## src/rtl/iterative_divider_if.sv

```systemverilog
// Divide request/response bundle between the execute stage (master) and
// the iterative divider (slave).
//
// Handshake: execute raises enable with op/rdata1/rdata2 and holds all four
// stable until it observes ready=1. Ready is a one-cycle pulse, and result is
// valid only while ready is high. Dropping enable before ready appears
// cancels the request.
interface iterative_divider_if #(
    parameter int XLEN = 32
);
    logic            enable;
    logic [1:0]      op;
    logic [XLEN-1:0] rdata1;
    logic [XLEN-1:0] rdata2;
    logic [XLEN-1:0] result;
    logic            ready;

    modport master (
        output enable, op, rdata1, rdata2,
        input  result, ready
    );

    modport slave (
        input  enable, op, rdata1, rdata2,
        output result, ready
    );
endinterface

```

## src/rtl/iterative_divider.sv

```systemverilog
// Radix-2 restoring divider for RV32M DIV/DIVU/REM/REMU.
// Signed operands are converted to magnitudes on entry, and signs are
// reapplied once at the end. Divide-by-zero and signed overflow finish in one
// cycle without iterating.
module iterative_divider #(
    parameter int XLEN = 32
) (
    input  logic                 clock,
    input  logic                 reset,
    iterative_divider_if.slave   bus,
    output logic [1:0]           state_o
);
    localparam int CW = $clog2(XLEN + 1);
    localparam logic [XLEN-1:0] MIN_NEG = {1'b1, {(XLEN-1){1'b0}}};

    typedef enum logic [1:0] {
        IDLE = 2'd0,
        BUSY = 2'd1,
        DONE = 2'd2
    } state_t;

    state_t          state_q;
    logic [CW-1:0]   counter_q;
    logic [XLEN-1:0] rem_q;      // partial remainder
    logic [XLEN-1:0] quo_q;      // dividend shifting out, quotient shifting in
    logic [XLEN-1:0] dvs_q;      // divisor magnitude
    logic            neg_quo_q;
    logic            neg_rem_q;
    logic            rem_sel_q;  // op[1]: return the remainder, not the quotient
    logic [XLEN-1:0] result_q;
    logic            ready_q;

    logic            signed_op, sign1, sign2, div_zero, overflow;
    logic [XLEN-1:0] abs1, abs2, fast_res;
    logic [XLEN:0]   rem_shift, diff;
    logic            fits;
    logic [XLEN-1:0] rem_d, quo_d, fin_quo, fin_rem, final_res;

    // Operand decode for the IDLE accept decision and the fast-path results.
    always_comb begin
        signed_op = ~bus.op[0];
        sign1     = signed_op & bus.rdata1[XLEN-1];
        sign2     = signed_op & bus.rdata2[XLEN-1];
        abs1      = sign1 ? (XLEN'(0) - bus.rdata1) : bus.rdata1;
        abs2      = sign2 ? (XLEN'(0) - bus.rdata2) : bus.rdata2;
        div_zero  = (bus.rdata2 == '0);
        overflow  = signed_op && (bus.rdata1 == MIN_NEG) && (bus.rdata2 == '1);
        fast_res  = '0;
        if (div_zero) begin
            fast_res = bus.op[1] ? bus.rdata1 : '1;
        end else if (overflow) begin
            fast_res = bus.op[1] ? '0 : MIN_NEG;
        end
    end

    // One restoring step. The extra top bit of the compare keeps the
    // subtraction from wrapping, so its borrow decides the quotient bit.
    always_comb begin
        rem_shift = {rem_q, quo_q[XLEN-1]};
        diff      = rem_shift - {1'b0, dvs_q};
        fits      = ~diff[XLEN];
        rem_d     = fits ? diff[XLEN-1:0] : rem_shift[XLEN-1:0];
        quo_d     = {quo_q[XLEN-2:0], fits};
        fin_quo   = neg_quo_q ? (XLEN'(0) - quo_d) : quo_d;
        fin_rem   = neg_rem_q ? (XLEN'(0) - rem_d) : rem_d;
        final_res = rem_sel_q ? fin_rem : fin_quo;
    end

    // Control FSM and datapath registers. Result and ready are set on the
    // edge that enters DONE.
    always_ff @(posedge clock or negedge reset) begin
        if (!reset) begin
            state_q   <= IDLE;
            counter_q <= '0;
            rem_q     <= '0;
            quo_q     <= '0;
            dvs_q     <= '0;
            neg_quo_q <= 1'b0;
            neg_rem_q <= 1'b0;
            rem_sel_q <= 1'b0;
            result_q  <= '0;
            ready_q   <= 1'b0;
        end else begin
            case (state_q)
                IDLE: begin
                    ready_q <= 1'b0;
                    if (bus.enable) begin
                        if (div_zero || overflow) begin
                            result_q <= fast_res;
                            ready_q  <= 1'b1;
                            state_q  <= DONE;
                        end else begin
                            quo_q     <= abs1;
                            dvs_q     <= abs2;
                            rem_q     <= '0;
                            neg_quo_q <= sign1 ^ sign2;
                            neg_rem_q <= sign1;
                            rem_sel_q <= bus.op[1];
                            counter_q <= '0;
                            state_q   <= BUSY;
                        end
                    end
                end
                BUSY: begin
                    if (!bus.enable) begin
                        state_q <= IDLE;  // flush: no pulse, result kept
                    end else begin
                        rem_q     <= rem_d;
                        quo_q     <= quo_d;
                        counter_q <= counter_q + CW'(1);
                        if (counter_q == CW'(XLEN - 1)) begin
                            result_q <= final_res;
                            ready_q  <= 1'b1;
                            state_q  <= DONE;
                        end
                    end
                end
                DONE: begin
                    // The held request is deliberately not restarted here.
                    ready_q <= 1'b0;
                    state_q <= IDLE;
                end
                default: begin
                    ready_q <= 1'b0;
                    state_q <= IDLE;
                end
            endcase
        end
    end

    assign bus.result = result_q;
    assign bus.ready  = ready_q;
    assign state_o    = state_q;
endmodule

```

## src/flat_wrapper.sv

```systemverilog
// flat-port wrapper written by rule: the top's interface ports become plain ports
module iterative_divider_flat 
#(
    parameter int XLEN = 32
)
  (clock, reset, state_o, bus_enable, bus_op, bus_rdata1, bus_rdata2, bus_result, bus_ready);
  iterative_divider_if #(.XLEN(XLEN)) bus_i ();
  input  logic clock;
  input  logic reset;
  output logic [1:0] state_o;
  input wire logic [$bits(bus_i.enable)-1:0] bus_enable;
  input wire logic [$bits(bus_i.op)-1:0] bus_op;
  input wire logic [$bits(bus_i.rdata1)-1:0] bus_rdata1;
  input wire logic [$bits(bus_i.rdata2)-1:0] bus_rdata2;
  output wire logic [$bits(bus_i.result)-1:0] bus_result;
  output wire logic [$bits(bus_i.ready)-1:0] bus_ready;
  assign bus_i.enable = bus_enable;
  assign bus_i.op = bus_op;
  assign bus_i.rdata1 = bus_rdata1;
  assign bus_i.rdata2 = bus_rdata2;
  assign bus_result = bus_i.result;
  assign bus_ready = bus_i.ready;
  iterative_divider #(.XLEN(XLEN)) u_core (.clock(clock), .reset(reset), .bus(bus_i), .state_o(state_o));
endmodule
```

## config.mk

```make
export PLATFORM = ihp-sg13g2
export DESIGN_NAME = iterative_divider_flat
export DESIGN_NICKNAME = d
export VERILOG_FILES = /design/src/rtl/iterative_divider_if.sv /design/src/rtl/iterative_divider.sv /design/src/flat_wrapper.sv
export SDC_FILE = /design/constraint.sdc
export NUM_CORES = 1
export LEC_CHECK = 0
export BUFFER_PORTS_ARGS = -buffer_cell sg13g2_buf_1
export CAP_MARGIN = 20
export CORE_UTILIZATION = 40
export CTS_CLUSTER_SIZE = 4
export DETAILED_ROUTE_END_ITERATION = 16
export PLACE_DENSITY = 0.6
export SYNTH_ARGS = -nofsm -noshare
export SYNTH_HDL_FRONTEND = slang
export SYNTH_SLANG_ARGS = --single-unit
```

## constraint.sdc

```tcl
create_clock -name clock -period 3.34 [get_ports clock]
set_clock_uncertainty 0.2 [all_clocks]
set_input_delay 0.167 -clock clock [delete_from_list [all_inputs] [get_ports clock]]
set_output_delay 0.167 -clock clock [all_outputs]
set_load 0.05 [all_outputs]
```

After elaboration in Yosys (flattened, before gate mapping)
Cells that the tools add are included. W data, S select, Z words.

Register bits after elaboration: 140. Output and inout port bits: 35. Logic and storage cells: 80.

$add $sub $neg: 6. Equality and inequality tests: 10. Muxes and demuxes: 37. Bitwise logic cells: 6. Reduce and logical (&&, ||, !) cells: 11.

Operators with widths (number): $mux W32 (20); $pmux W32 S2 (3); $sub A1 B32 Y32 const A (4); $eq A32 B32 Y1 const B (2); $sub A33 B32 Y33 (1); $logic_not A32 Y1 (1); $mux W6 (3); $pmux W6 S2 (1); $mux W2 (4); $add A6 B1 Y6 const B (1); $eq A6 B5 Y1 const B (1); $ne A2 B2 Y1 const B (3); $reduce_and A5 Y1 (1); $mux W1 (4); $ne A2 B1 Y1 const B (2); $pmux W2 S2 (1); $reduce_and A2 Y1 (2); $reduce_and A4 Y1 (1); $ne A3 B2 Y1 const B (1); $not A1 Y1 (3); $reduce_and A3 Y1 (1); $and A1 B1 Y1 (2); $eq A2 B1 Y1 const B (1); $logic_and A1 B1 Y1 (2); 5 further kinds (5).

Depth between registers and ports, before layout
Gate-level depths: netlist of run 1.

Word-level depth: 8. Depth in mapped cells: 23.

Worst setup path after synthesis of run 1
Ideal clock, no wire load.

Path kind: register -> register. Start: register u_core.quo_q[31]. End: register u_core.result_q[30] (netlist: u_core.bus.result[30]). Setup time: 0.121 ns. Data arrival time: 2.777 ns. Data required time: 3.019 ns. Setup slack: 0.241 ns. Stages on the path, launching flop included: 24. Path buffers: 9. Cells stage by stage: dfrbpq_1 > buf_16 > nand2b_2 > buf_8 > a221oi_1 > buf_4 > nor4_2 > o21ai_1 > buf_4 > a221oi_1 > buf_4 > or3_1 > buf_4 > a21oi_1 > xor2_1 > buf_4 > or4_1 > buf_1 > or4_1 > buf_4 > nor4_2 > nand3_1 > a221oi_1 > nand2b_1.

Word-level cells in the longest chain between the ends: 8. Elaborated cells on any way between the ends: 11.

RTL lines: from (decl) (line iterative_divider.sv:25) `logic [XLEN-1:0] quo_q;`; from (signal assigned) (line iterative_divider.sv:93) `quo_q <= abs1;`; from (signal assigned) (line iterative_divider.sv:109) `quo_q <= quo_d;`; $sub A33 B32 Y33 (line iterative_divider.sv:60) `diff = rem_shift - {1'b0, dvs_q};`; $mux W32 or $not A1 Y1 (tied branches) (line iterative_divider.sv:62, iterative_divider.sv:61); $sub A1 B32 Y32, on equally long branches (line iterative_divider.sv:65, iterative_divider.sv:64); $mux W32, on equally long branches (line iterative_divider.sv:65, iterative_divider.sv:64); $mux W32 (*) (line iterative_divider.sv:66) `final_res = rem_sel_q ? fin_rem : fin_quo;`; $mux W32 (*) (line iterative_divider.sv:111) `if (counter_q == CW'(XLEN - 1)) begin`; $mux W32 (*) (line iterative_divider.sv:105) `if (!bus.enable) begin`; $pmux W32 S2 (*) (line iterative_divider.sv:84) `case (state_q)`; to (signal assigned) (line iterative_divider.sv:89) `result_q <= fast_res;`; to (signal assigned) (line iterative_divider.sv:112) `result_q <= final_res;`; to (decl) (line iterative_divider.sv:30) `logic [XLEN-1:0] result_q;`.

Mark *: on every way between the ends. The rest lies on a longest branch, timed or not. The select of a mux whose other input is x is not followed. A chain may end at the register's enable or synchronous reset.

Final worst setup path of run 1
Start: register u_core.rem_q[17]. End: register u_core.result_q[28] (netlist: u_core.bus.result[28]).

Word-level cells in the longest chain between the ends: 8. Elaborated cells on any way between the ends: 11.

RTL lines: from (decl) (line iterative_divider.sv:24) `logic [XLEN-1:0] rem_q;`; from (signal assigned) (line iterative_divider.sv:108) `rem_q <= rem_d;`; $sub A33 B32 Y33 (line iterative_divider.sv:60); $mux W32 or $not A1 Y1 (tied branches) (line iterative_divider.sv:62, iterative_divider.sv:61); $sub A1 B32 Y32, on equally long branches (line iterative_divider.sv:65, iterative_divider.sv:64); $mux W32, on equally long branches (line iterative_divider.sv:65, iterative_divider.sv:64); $mux W32 (*) (line iterative_divider.sv:66); $mux W32 (*) (line iterative_divider.sv:111); $mux W32 (*) (line iterative_divider.sv:105); $pmux W32 S2 (*) (line iterative_divider.sv:84).

Marks and branches as above.

==> flow_summary.json, run 1 <==
{
  "outcome": "finished with violations",
  "violations": "fanout limit",
  "vias": 13130,
  "syn-num-nets": 1897,
  "hold_ws_ps": 32.75,
  "core_area_mm2": 0.05591,
  "ys_ff_latch": 140,
  "area_growth_pct": 14.46,
  "metal3_usage_pct": 15.17,
  "crit_path_max_incr_delay_ps": 290,
  "clockRootBuffer": "buf_8",
  "clk_latency_ps": 380,
  "drt-metal2-wl_mm": 29.29,
  "htree_num_levels": 5,
  "cts_inserted_buffers": 49,
  "grt_max_degree": 17,
  "cp.buffers_inverters": 4,
  "metal2_usage_pct": 24.64,
  "final_max_slew_viol_count": 0,
  "synth_comb_area_leader": "simple AND/OR/NAND/NOR gates",
  "antenna_found_initial": 0,
  "fin_util_pct": 46.80,
  "design_area_mm2": 0.02617,
  "drtAntennaViolNets": 0,
  "clk_pin_slew_ps": 30,
  "synth_area_per_cell_um2": 12.51,
  "num_antenna_cells": 0,
  "period_share_pct": 96.67,
  "clock_sinks": 140,
  "grt_pass1_vias": 12880,
  "fanout_violations": 1,
  "dr_wl_metal3_mm": 24.64,
  "start_util_pct": 40.89,
  "die_w_um": 274.1,
  "synth_xor_area_share_pct": 10.99,
  "cts_tree": "built",
  "worstPathRequired_ps": 3380,
  "cp-endpoint": "u_core.bus.result[28]",
  "synth_compound_area_share_pct": 19.35,
  "drt_iter0_drc": 801,
  "r2r_slack_ps": 110,
  "rows": 62,
  "cpLargestDelayFamily": "simple AND/OR/NAND/NOR gates",
  "critPathCaptureType": "register",
  "busiest_layer": "Metal2",
  "place_area_mm2": 0.02303,
  "drive_gt1_share_pct": 5.114,
  "setup_viol": 0,
  "routedWlPerCell_um": 27.73,
  "use_metal4_pct": 0.2268,
  "p_total_mw": 8.936,
  "worst-setup-path-type": "reg -> reg",
  "fillers": 3481,
  "wl_mm": 56.93,
  "layout_setup_ws_ps": 111.2,
  "drtPass1Iterations": 5,
  "dp_slack_ps": 96.44,
  "rr_worst_depth": 18,
  "syn_inst": 1828,
  "io_buffer_count": 103,
  "tightest_slew_ps": 712.7,
  "die_h_um": 274.1,
  "track_usage_pct": 9.760,
  "fmax_ghz": 0.3097,
  "maxCapViolCount": 0,
  "worstHoldPathType": "in -> reg",
  "power.leakage_nw": 1986,
  "cts_buffer_depth": 3,
  "maxSlewHeadroom_pct": 71.58,
  "synth_cell_types": 37,
  "vias_per_cell": 6.393,
  "overflow": 0,
  "gp_congestion": 0.5155,
  "nets": 2112,
  "critPathMaxFanout": 7,
  "place_hpwl_mm": 45.47,
  "r2r-start": "u_core.rem_q[17]",
  "path_depth": 18,
  "arrival_ps": 3270,
  "critPathSlowestCell": "or4_1",
  "grt_first_pass_wirelength_mm": 87.34,
  "power_density_mw_per_mm2": 341.5,
  "synthSimpleGateAreaFrac_pct": 26.74,
  "reg2reg_to": "u_core.bus.result[28]",
  "cp-startpoint": "u_core.rem_q[17]",
  "wl_metal4_mm": 2.939,
  "n_tap_cell": 0,
  "yosysWarnings": 1,
  "seq_area_frac_synth_pct": 30.00,
  "pin_count": 104,
  "synthMuxAreaShare_pct": 1.270,
  "start_kind": "register",
  "die-area_mm2": 0.07511,
  "path_cells": "nand2b_2, nand4_1, or4_1, or3_1, a221oi_1, buf_1, or3_1, buf_2, a21oi_1, xor2_1, or4_1, buf_1, or4_1, buf_1, or3_1, nor4_1, o21ai_1, a22oi_1",
  "vdd.ir_drop.worst_v": 0.01001,
  "drc": 0,
  "syn_area_mm2": 0.02286,
  "ys.flop_type": "dfrbpq_1",
  "layout_min_cycle_time_ps": 3229,
  "hold_viol": 0
}
-- power by group --
group	switching, mW	internal [mW]	total (mW)
combinational	2.28	1.60	3.88
sequential	0.281	2.69	2.97
clock	0.657	1.43	2.09
total	3.21	5.72	8.94
-- state kept, by name, indices dropped and copies added, names as in the netlist --
name	count
u_core.bus.ready	1
u_core.bus.result	32
u_core.counter_q	6
u_core.dvs_q	32
u_core.neg_quo_q	1
u_core.neg_rem_q	1
u_core.quo_q	32
u_core.rem_q	32
u_core.rem_sel_q	1
u_core.state_o	2
-- how the worst min path moves through the flow --
stage | from | to | slack, ps | cells past startpoint
floorplan | reset | u_core.bus.ready | 60 | 0
global placement | u_core.bus.result[0] | u_core.bus.result[0] | 70 | 2
detailed placement | u_core.bus.result[0] | u_core.bus.result[0] | 80 | 2
CTS | bus_rdata2[1] | u_core.dvs_q[1] | 10 | 5
global route | bus_rdata2[1] | u_core.dvs_q[1] | 30 | 5
finish | bus_rdata2[1] | u_core.dvs_q[1] | 30 | 5
-- worst register-to-register path: cells and delay by family (launching register included) --
family | cells | stage delay, ps
and+or+nand+nor | 9 | 1690
buffers and inverters | 4 | 450
AOI/OAI and AO/OA | 4 | 400
DFF | 1 | 220
xor gates and xnor gates | 1 | 140
-- cells in the final DEF (no fill, tap or decap), types with 11 or more instances in the layout --
cell / netlist / layout
buf_16: 1 / 16
or2_1: 16 / 16
or3_1: 18 / 18
and2_1: 21 / 21
buf_2: 44 / 15
nand2b_1: 59 / 56
nand4_1: 30 / 30
buf_1: 184 / 320
dfrbpq_2: 0 / 11
dlygate4sd3_1: 0 / 75
mux2_1: 16 / 16
dfrbpq_1: 140 / 129
a21oi_1: 142 / 142
a221oi_1: 32 / 32
nand2_1: 190 / 188
o21ai_1: 217 / 217
xnor2_1: 138 / 138
nor3_1: 44 / 43
xor2_1: 35 / 35
or4_1: 14 / 14
a21o_1: 19 / 19
inv_1: 92 / 104
a22oi_1: 41 / 41
nand3_1: 39 / 39
nor2_1: 163 / 162
buf_8: 3 / 34
nor4_1: 28 / 24
nor2b_1: 49 / 49
-- cell families after synthesis --
group                     count (synthesis)
AOI/OAI and AO/OA                       452
xor gates and xnor gates                173
buffers and inverters                   347
DFF                                     140
muxes                                    16
and+or+nand+nor                         700
-- final cells by class --
class                      instances  area, um^2  share of cell area (%)
sequential                       140        6878                   26.29
clock inverter                    12       65.32                  0.2496
inverter                          95       522.5                   1.997
timing repair buffer             416        3779                   14.44
clock buffer                      49        1504                   5.749
multi-input combinational       1341       13420                   51.27
-- cells in the mapped netlist (all sizes together) (21+ instances only) --
cell type,instances,area [um^2]
buf,252,2141
o21ai,217,1969
nand2,191,1390
nor2,163,1183
a21oi,143,1303
dfrbpq,140,6858
xnor2,138,2003
inv,95,522.5
nand2b,60,549.8
nor2b,51,469.9
nor3,45,415.5
a22oi,41,444.8
nand3,39,353.8
xor2,35,508.0
a221oi,32,464.5
nor4,32,391.9
nand4,30,326.6
and2,21,190.5
-- repair_timing --
item / CTS / global route
setup endpoints to repair: 0 / 50
setup buffers: 0 / 27
hold endpoints to repair: 90 / 0
hold buffers: 75 / 0
resized for setup: 0 / 32
-- routing by layer --
metal   part of all wire (%)  vias to the layer above
Metal5                  0.11                        -
Metal4                   5.2                       11
Metal3                    43                      455
Metal2                    51                     6029
Metal1                     -                     6630
-- stage by stage --
step / setup TNS [ps] / instances
finish: 0 / 2053
global route: -215.1 / 2053
CTS: 0 / 2026
detailed placement: 0 / 1890
global placement: 0 / 1890
floorplan: 0 / 1828
Note: power is estimated with default switching activity, not from simulation.
==> inputs of run 2 (changes only) <==
Settings changed: REMOVE_ABC_BUFFERS set to 1.
==> run 2 against run 1 <==
  * Register-to-register slack gained 60 ps
  * Critical endpoint is now u_core.bus.result[24]
  * Total power increased by 0.48%
  * The flow still finishes with violations (fanout limit)
  * Critical path type unchanged
  * Clock-buffer cell count is the same
  * First-iteration DRC count grew 23%
  * Cell count grew 0.44%
  * Design area is 0.53% higher
  * Non-clock buffer count increased by 9
  * Flip-flop and latch count is the same
  * Worst setup slack gained 60 ps
==> flow_summary.json, run 2 (synthesized netlist as in run 1, its figures left out) <==
{
  "outcome": "finished with violations",
  "violations": "fanout limit",
  "clockRootBuffer": "buf_8",
  "vias_per_cell": 6.387,
  "htree_num_levels": 5,
  "final_max_slew_viol_count": 0,
  "cpMostUsedCell": "buf_2",
  "num_antenna_cells": 0,
  "wl_mm": 57.48,
  "vias": 13170,
  "layout_setup_ws_ps": 171.0,
  "design_area_mm2": 0.02630,
  "crit_path_max_incr_delay_ps": 250,
  "maxSlewHeadroom_pct": 64.74,
  "cts_tree": "built",
  "io_buffer_count": 103,
  "dr_wl_metal3_mm": 25.34,
  "clk_pin_slew_ps": 30,
  "power_density_mw_per_mm2": 341.4,
  "tightest_slew_ps": 884.0,
  "cts_inserted_buffers": 49,
  "vdd.ir_drop.worst_v": 0.006501,
  "antenna_found_initial": 0,
  "n_tap_cell": 0,
  "critPathCaptureType": "register",
  "worst-setup-path-type": "reg -> reg",
  "layout_min_cycle_time_ps": 3169,
  "start_util_pct": 40.89,
  "place_hpwl_mm": 45.27,
  "power.leakage_nw": 1980,
  "layout_commonest_cell": "buf_1",
  "start_kind": "register",
  "gp_congestion": 0.5219,
  "wl_metal4_mm": 2.812,
  "fanout_violations": 1,
  "track_usage_pct": 9.803,
  "die_h_um": 274.1,
  "drt-metal2-wl_mm": 29.20,
  "final_cell_mix": "buf_1, o21ai_1, nand2_1",
  "grt_pass1_vias": 12830,
  "fmax_ghz": 0.3156,
  "setup_viol": 0,
  "clock_sinks": 140,
  "pin_count": 104,
  "maxCapViolCount": 0,
  "hold_viol": 0,
  "area_growth_pct": 15.06,
  "overflow": 0,
  "place_area_mm2": 0.02305,
  "critPathMaxFanout": 7,
  "period_share_pct": 94.88,
  "grt_max_degree": 17,
  "regArea_mm2": 0.006880,
  "drtAntennaViolNets": 0,
  "drt_iter0_drc": 985,
  "path_cells": "buf_2, nand2b_1, and3_1, o21ai_1, a221oi_1, buf_2, nand4_1, buf_2, or3_2, buf_1, a21oi_1, xnor2_1, nand4_1, buf_2, nor4_2, buf_2, buf_1, and2_1, a21oi_1, xor2_1, a221oi_1",
  "die_w_um": 274.1,
  "grt_first_pass_wirelength_mm": 87.80,
  "rows": 62,
  "fillers": 3448,
  "drive_gt1_share_pct": 6.111,
  "dp_slack_ps": 44.03,
  "finalSetupTns_ps": 0,
  "top_layer_used": "Metal5",
  "multi_input_area_mm2": 0.01343,
  "critPathSlowestCell": "or3_2",
  "drc": 0,
  "clk_latency_ps": 380,
  "arrival_ps": 3180,
  "worstPathRequired_ps": 3350,
  "nets": 2121,
  "routedWlPerCell_um": 27.88,
  "drtPass1Iterations": 5,
  "cts_buffer_depth": 3,
  "die-area_mm2": 0.07511,
  "worstHoldPathType": "in -> async",
  "core_area_mm2": 0.05591
}
==> run 2: cell count changes in the layout (fill, tap and decap cells not counted), moves of 2 or more <==
cell,before,now
or3_2,0,2
a21oi_1,142,140
a21oi_2,1,3
or3_1,18,16
buf_2,15,27
buf_1,320,315
buf_8,34,36
==> run 2: cell type report <==
class,count,area share (%)
Clock buffer,49,5.718
Clock inverter,12,0.2483
Inverter,95,1.994
Multi-Input combinational cell,1341,51.06
Sequential cell,140,26.16
Timing Repair Buffer,425,14.82
==> run 2: path summary, 6_finish.rpt <==
kind | startpoint | endpoint | slack, ps | cells past startpoint
min in group clock | bus_rdata1[1] | u_core.bus.result[1] | 40 | 4
worst max register to register | u_core.rem_q[23] | u_core.bus.result[24] | 170 | 21
worst max-delay path | u_core.rem_q[23] | u_core.bus.result[24] | 170 | 21
worst min register to register | u_core.bus.result[7] | u_core.bus.result[7] | 80 | 2
max in group asynchronous | reset | u_core.quo_q[31] | 2000 | 5
worst min-delay path | reset | u_core.bus.result[22] | 20 | 1
==> run 2: what timing repair did <==
action                     in CTS  in global routing
setup endpoints to repair       0                 77
hold buffers                   74                  1
resized for setup               0                 46
hold endpoints to repair       85                  1
setup buffers                   0                 37
==> run 2: per-stage QoR <==
step                      hold slack [ps]  power (mW)  util [%]  std cells
after floorplan                     62.57       5.325         -       1576
after global placement              73.42       6.540     41.23       1889
after detailed placement            76.78       6.577     41.23       1889
after CTS                           2.743       8.764     46.20       2024
after global routing                30.25       9.503     47.05       2062
final                               23.24       8.979     47.05       2062
==> run 2: routing by layer <==
| layer | GRT usage [%] | up-vias |
|---|---|---|
| Metal3 | 15.49 | 416 |
| Metal4 | 0.2381 | 11 |
| Metal5 | 0 | - |
| Metal2 | 24.41 | 6106 |
| Metal1 | - | 6636 |
==> run 2: critical path, delay by kind of cell (launching register included) <==
family	cells	cell delay, ps
xor gates and xnor gates	2	270
buffers and inverters	7	800
and+or+nand+nor	7	970
DFF	1	200
AOI/OAI and AO/OA	5	590
==> run 2: where the power goes <==
part / internal [mW] / total [mW] / switching (mW)
clock: 1.43 / 2.11 / 0.677
sequential: 2.69 / 2.97 / 0.287
combinational: 1.60 / 3.89 / 2.30
total: 5.72 / 8.98 / 3.26
==> inputs of run 3 (changes only) <==
Settings changed: PLACE_DENSITY 0.6 to 0.58, REMOVE_ABC_BUFFERS 1 to unset.
Clock period 3.34 ns to 3.6 ns, I/O delays scaled along.
==> run 3 against run 2 <==
  * The flow still finishes with violations (fanout limit)
  * Design area is 2.6% lower
  * Core utilization fell by 1.2 points
  * Clock-buffer cell count unchanged
  * Routed wire length is 2.1% lower
  * Critical path depth fell by 2
  * Register-to-register slack improved by 30 ps
  * Critical endpoint is now u_core.bus.result[28]
  * Fmax decreased by 6.6%
  * Total power down 10%
  * First-iteration DRC count is 9.7% lower
  * Worst hold slack worse by 12 ps
==> flow_summary.json, run 3 (synthesized netlist as in run 1, its figures left out) <==
{
  "outcome": "finished with violations",
  "violations": "fanout limit",
  "hold_viol": 0,
  "layout_min_cycle_time_ps": 3395,
  "routedWlPerCell_um": 28.16,
  "grt_max_degree": 17,
  "die_w_um": 274.1,
  "htree_num_levels": 5,
  "worstHoldPathType": "in -> reg",
  "clockRootBuffer": "buf_8",
  "wl_mm": 56.29,
  "maxSlewHeadroom_pct": 71.77,
  "rows": 62,
  "gp_congestion": 0.5165,
  "num_antenna_cells": 0,
  "p_total_mw": 8.072,
  "final_max_slew_viol_count": 0,
  "final_cell_mix": "buf_1, o21ai_1, nand2_1",
  "track_usage_pct": 9.696,
  "die_h_um": 274.1,
  "pin_count": 104,
  "critPathMaxFanout": 8,
  "clk_pin_slew_ps": 30,
  "vias": 12820,
  "arrival_ps": 3430,
  "drt_iter0_drc": 889,
  "clk_latency_ps": 380,
  "cpLargestDelayFamily": "simple AND/OR/NAND/NOR gates",
  "tightest_slew_ps": 707.8,
  "cp.buffers_inverters": 5,
  "cts_inserted_buffers": 49,
  "drtPass1Iterations": 5,
  "crit_path_max_incr_delay_ps": 290,
  "grt_first_pass_wirelength_mm": 86.57,
  "cts_buffer_depth": 3,
  "start_kind": "register",
  "clock_sinks": 140,
  "nets": 2058,
  "period_share_pct": 94.29,
  "hold_ws_ps": 10.87,
  "area_growth_pct": 12.03,
  "cpMostUsedCell": "buf_2",
  "core_area_mm2": 0.05591,
  "drive_gt1_share_pct": 3.952,
  "power.leakage_nw": 2016,
  "vias_per_cell": 6.411,
  "layout_commonest_cell": "buf_1",
  "power_density_mw_per_mm2": 315.2,
  "cts_tree": "built",
  "fanout_violations": 1,
  "place_hpwl_mm": 44.95,
  "critPathSlowestCell": "or4_1",
  "critPathCaptureType": "register",
  "io_buffer_count": 103,
  "antenna_found_initial": 0,
  "drc": 0,
  "vdd.ir_drop.worst_v": 0.009809,
  "n_tap_cell": 0,
  "setup_viol": 0,
  "worstPathRequired_ps": 3640,
  "path_cells": "nor2b_1, a221oi_1, nand4_1, nor2_1, a221oi_1, buf_2, buf_1, o21ai_1, buf_2, buf_1, a21oi_1, xor2_1, or4_1, or4_1, buf_2, or3_1, nor4_1, o21ai_1, a22oi_1",
  "fmax_ghz": 0.2946,
  "maxCapViolCount": 0,
  "overflow": 0,
  "start_util_pct": 40.89,
  "worst-setup-path-type": "reg -> reg",
  "fillers": 3480,
  "die-area_mm2": 0.07511,
  "drtAntennaViolNets": 0,
  "grt_pass1_vias": 12510
}
==> run 3: changes by cell type in the layout (fill, tap and decap cells not counted), moves of 3 or more <==
cell / delta
nand2b_1: +3
dfrbpq_1: +12
buf_2: -13
nand2b_2: -3
nor4_2: -3
dfrbpq_2: -12
buf_1: -39
buf_4: -5
dlygate4sd3_1: -4
nor4_1: +3
==> run 3: layout make-up <==
class	count	area (um^2)	share of cell area (%)
clock buffers	49	1504	5.873
multi-input cells	1341	13350	52.11
inverters	95	522.5	2.040
clock inverters	12	65.32	0.2550
flip-flops and latches	140	6858	26.78
repair buffers	362	3313	12.94
==> run 3: per-layer routing <==
layer | track usage, % | vias up | routed length (um)
Metal1 | - | 6517 | -
Metal5 | 0 | - | 12
Metal3 | 14.89 | 341 | 24120
Metal2 | 24.64 | 5953 | 29850
Metal4 | 0.2892 | 5 | 2313
==> run 3: final timing paths <==
kind                                       from               endpoint  slack, ps  cells after the start
hold / removal                   bus_rdata2[31]       u_core.dvs_q[31]         10                      4
setup reg to reg               u_core.dvs_q[10]  u_core.bus.result[28]        210                     19
min in group asynchronous                 reset   u_core.bus.result[6]         30                      1
setup / recovery               u_core.dvs_q[10]  u_core.bus.result[28]        210                     19
max in group asynchronous                 reset       u_core.rem_q[24]       2350                      4
hold reg to reg            u_core.bus.result[7]   u_core.bus.result[7]         80                      2
==> run 3: tightest hold or removal path: stages <==
cell and delay [ps]:
buf_1 110, buf_1 160, nand3_1 60, o21ai_1 40
==> run 3: metrics by stage <==
| stage | utilization (%) | setup TNS, ps | instance area (um^2) | setup slack [ps] | std cells |
|---|---|---|---|---|---|
| after global routing | 45.81 | -7.836 | 25610 | -7.836 | 1999 |
| final | 45.81 | 0 | 25610 | 205.5 | 1999 |
| after detailed placement | 40.64 | 0 | 22720 | 79.53 | 1850 |
| after floorplan | - | 0 | 22860 | 501.1 | 1828 |
| after CTS | 45.52 | 0 | 25450 | 63.52 | 1982 |
| after global placement | 40.64 | 0 | 22720 | 164.5 | 1850 |
==> run 3: timing repair <==
item                       in CTS  in global routing
hold endpoints to repair       78                  0
gates resized for setup         0                  6
hold buffers                   71                  0
setup endpoints to repair       0                 17
setup buffers                   0                 17
==> run 3: power by group <==
part           switching [mW]  total (mW)  internal, mW
combinational            2.02        3.36          1.34
sequential              0.277        2.76          2.49
clock                   0.624        1.95          1.33
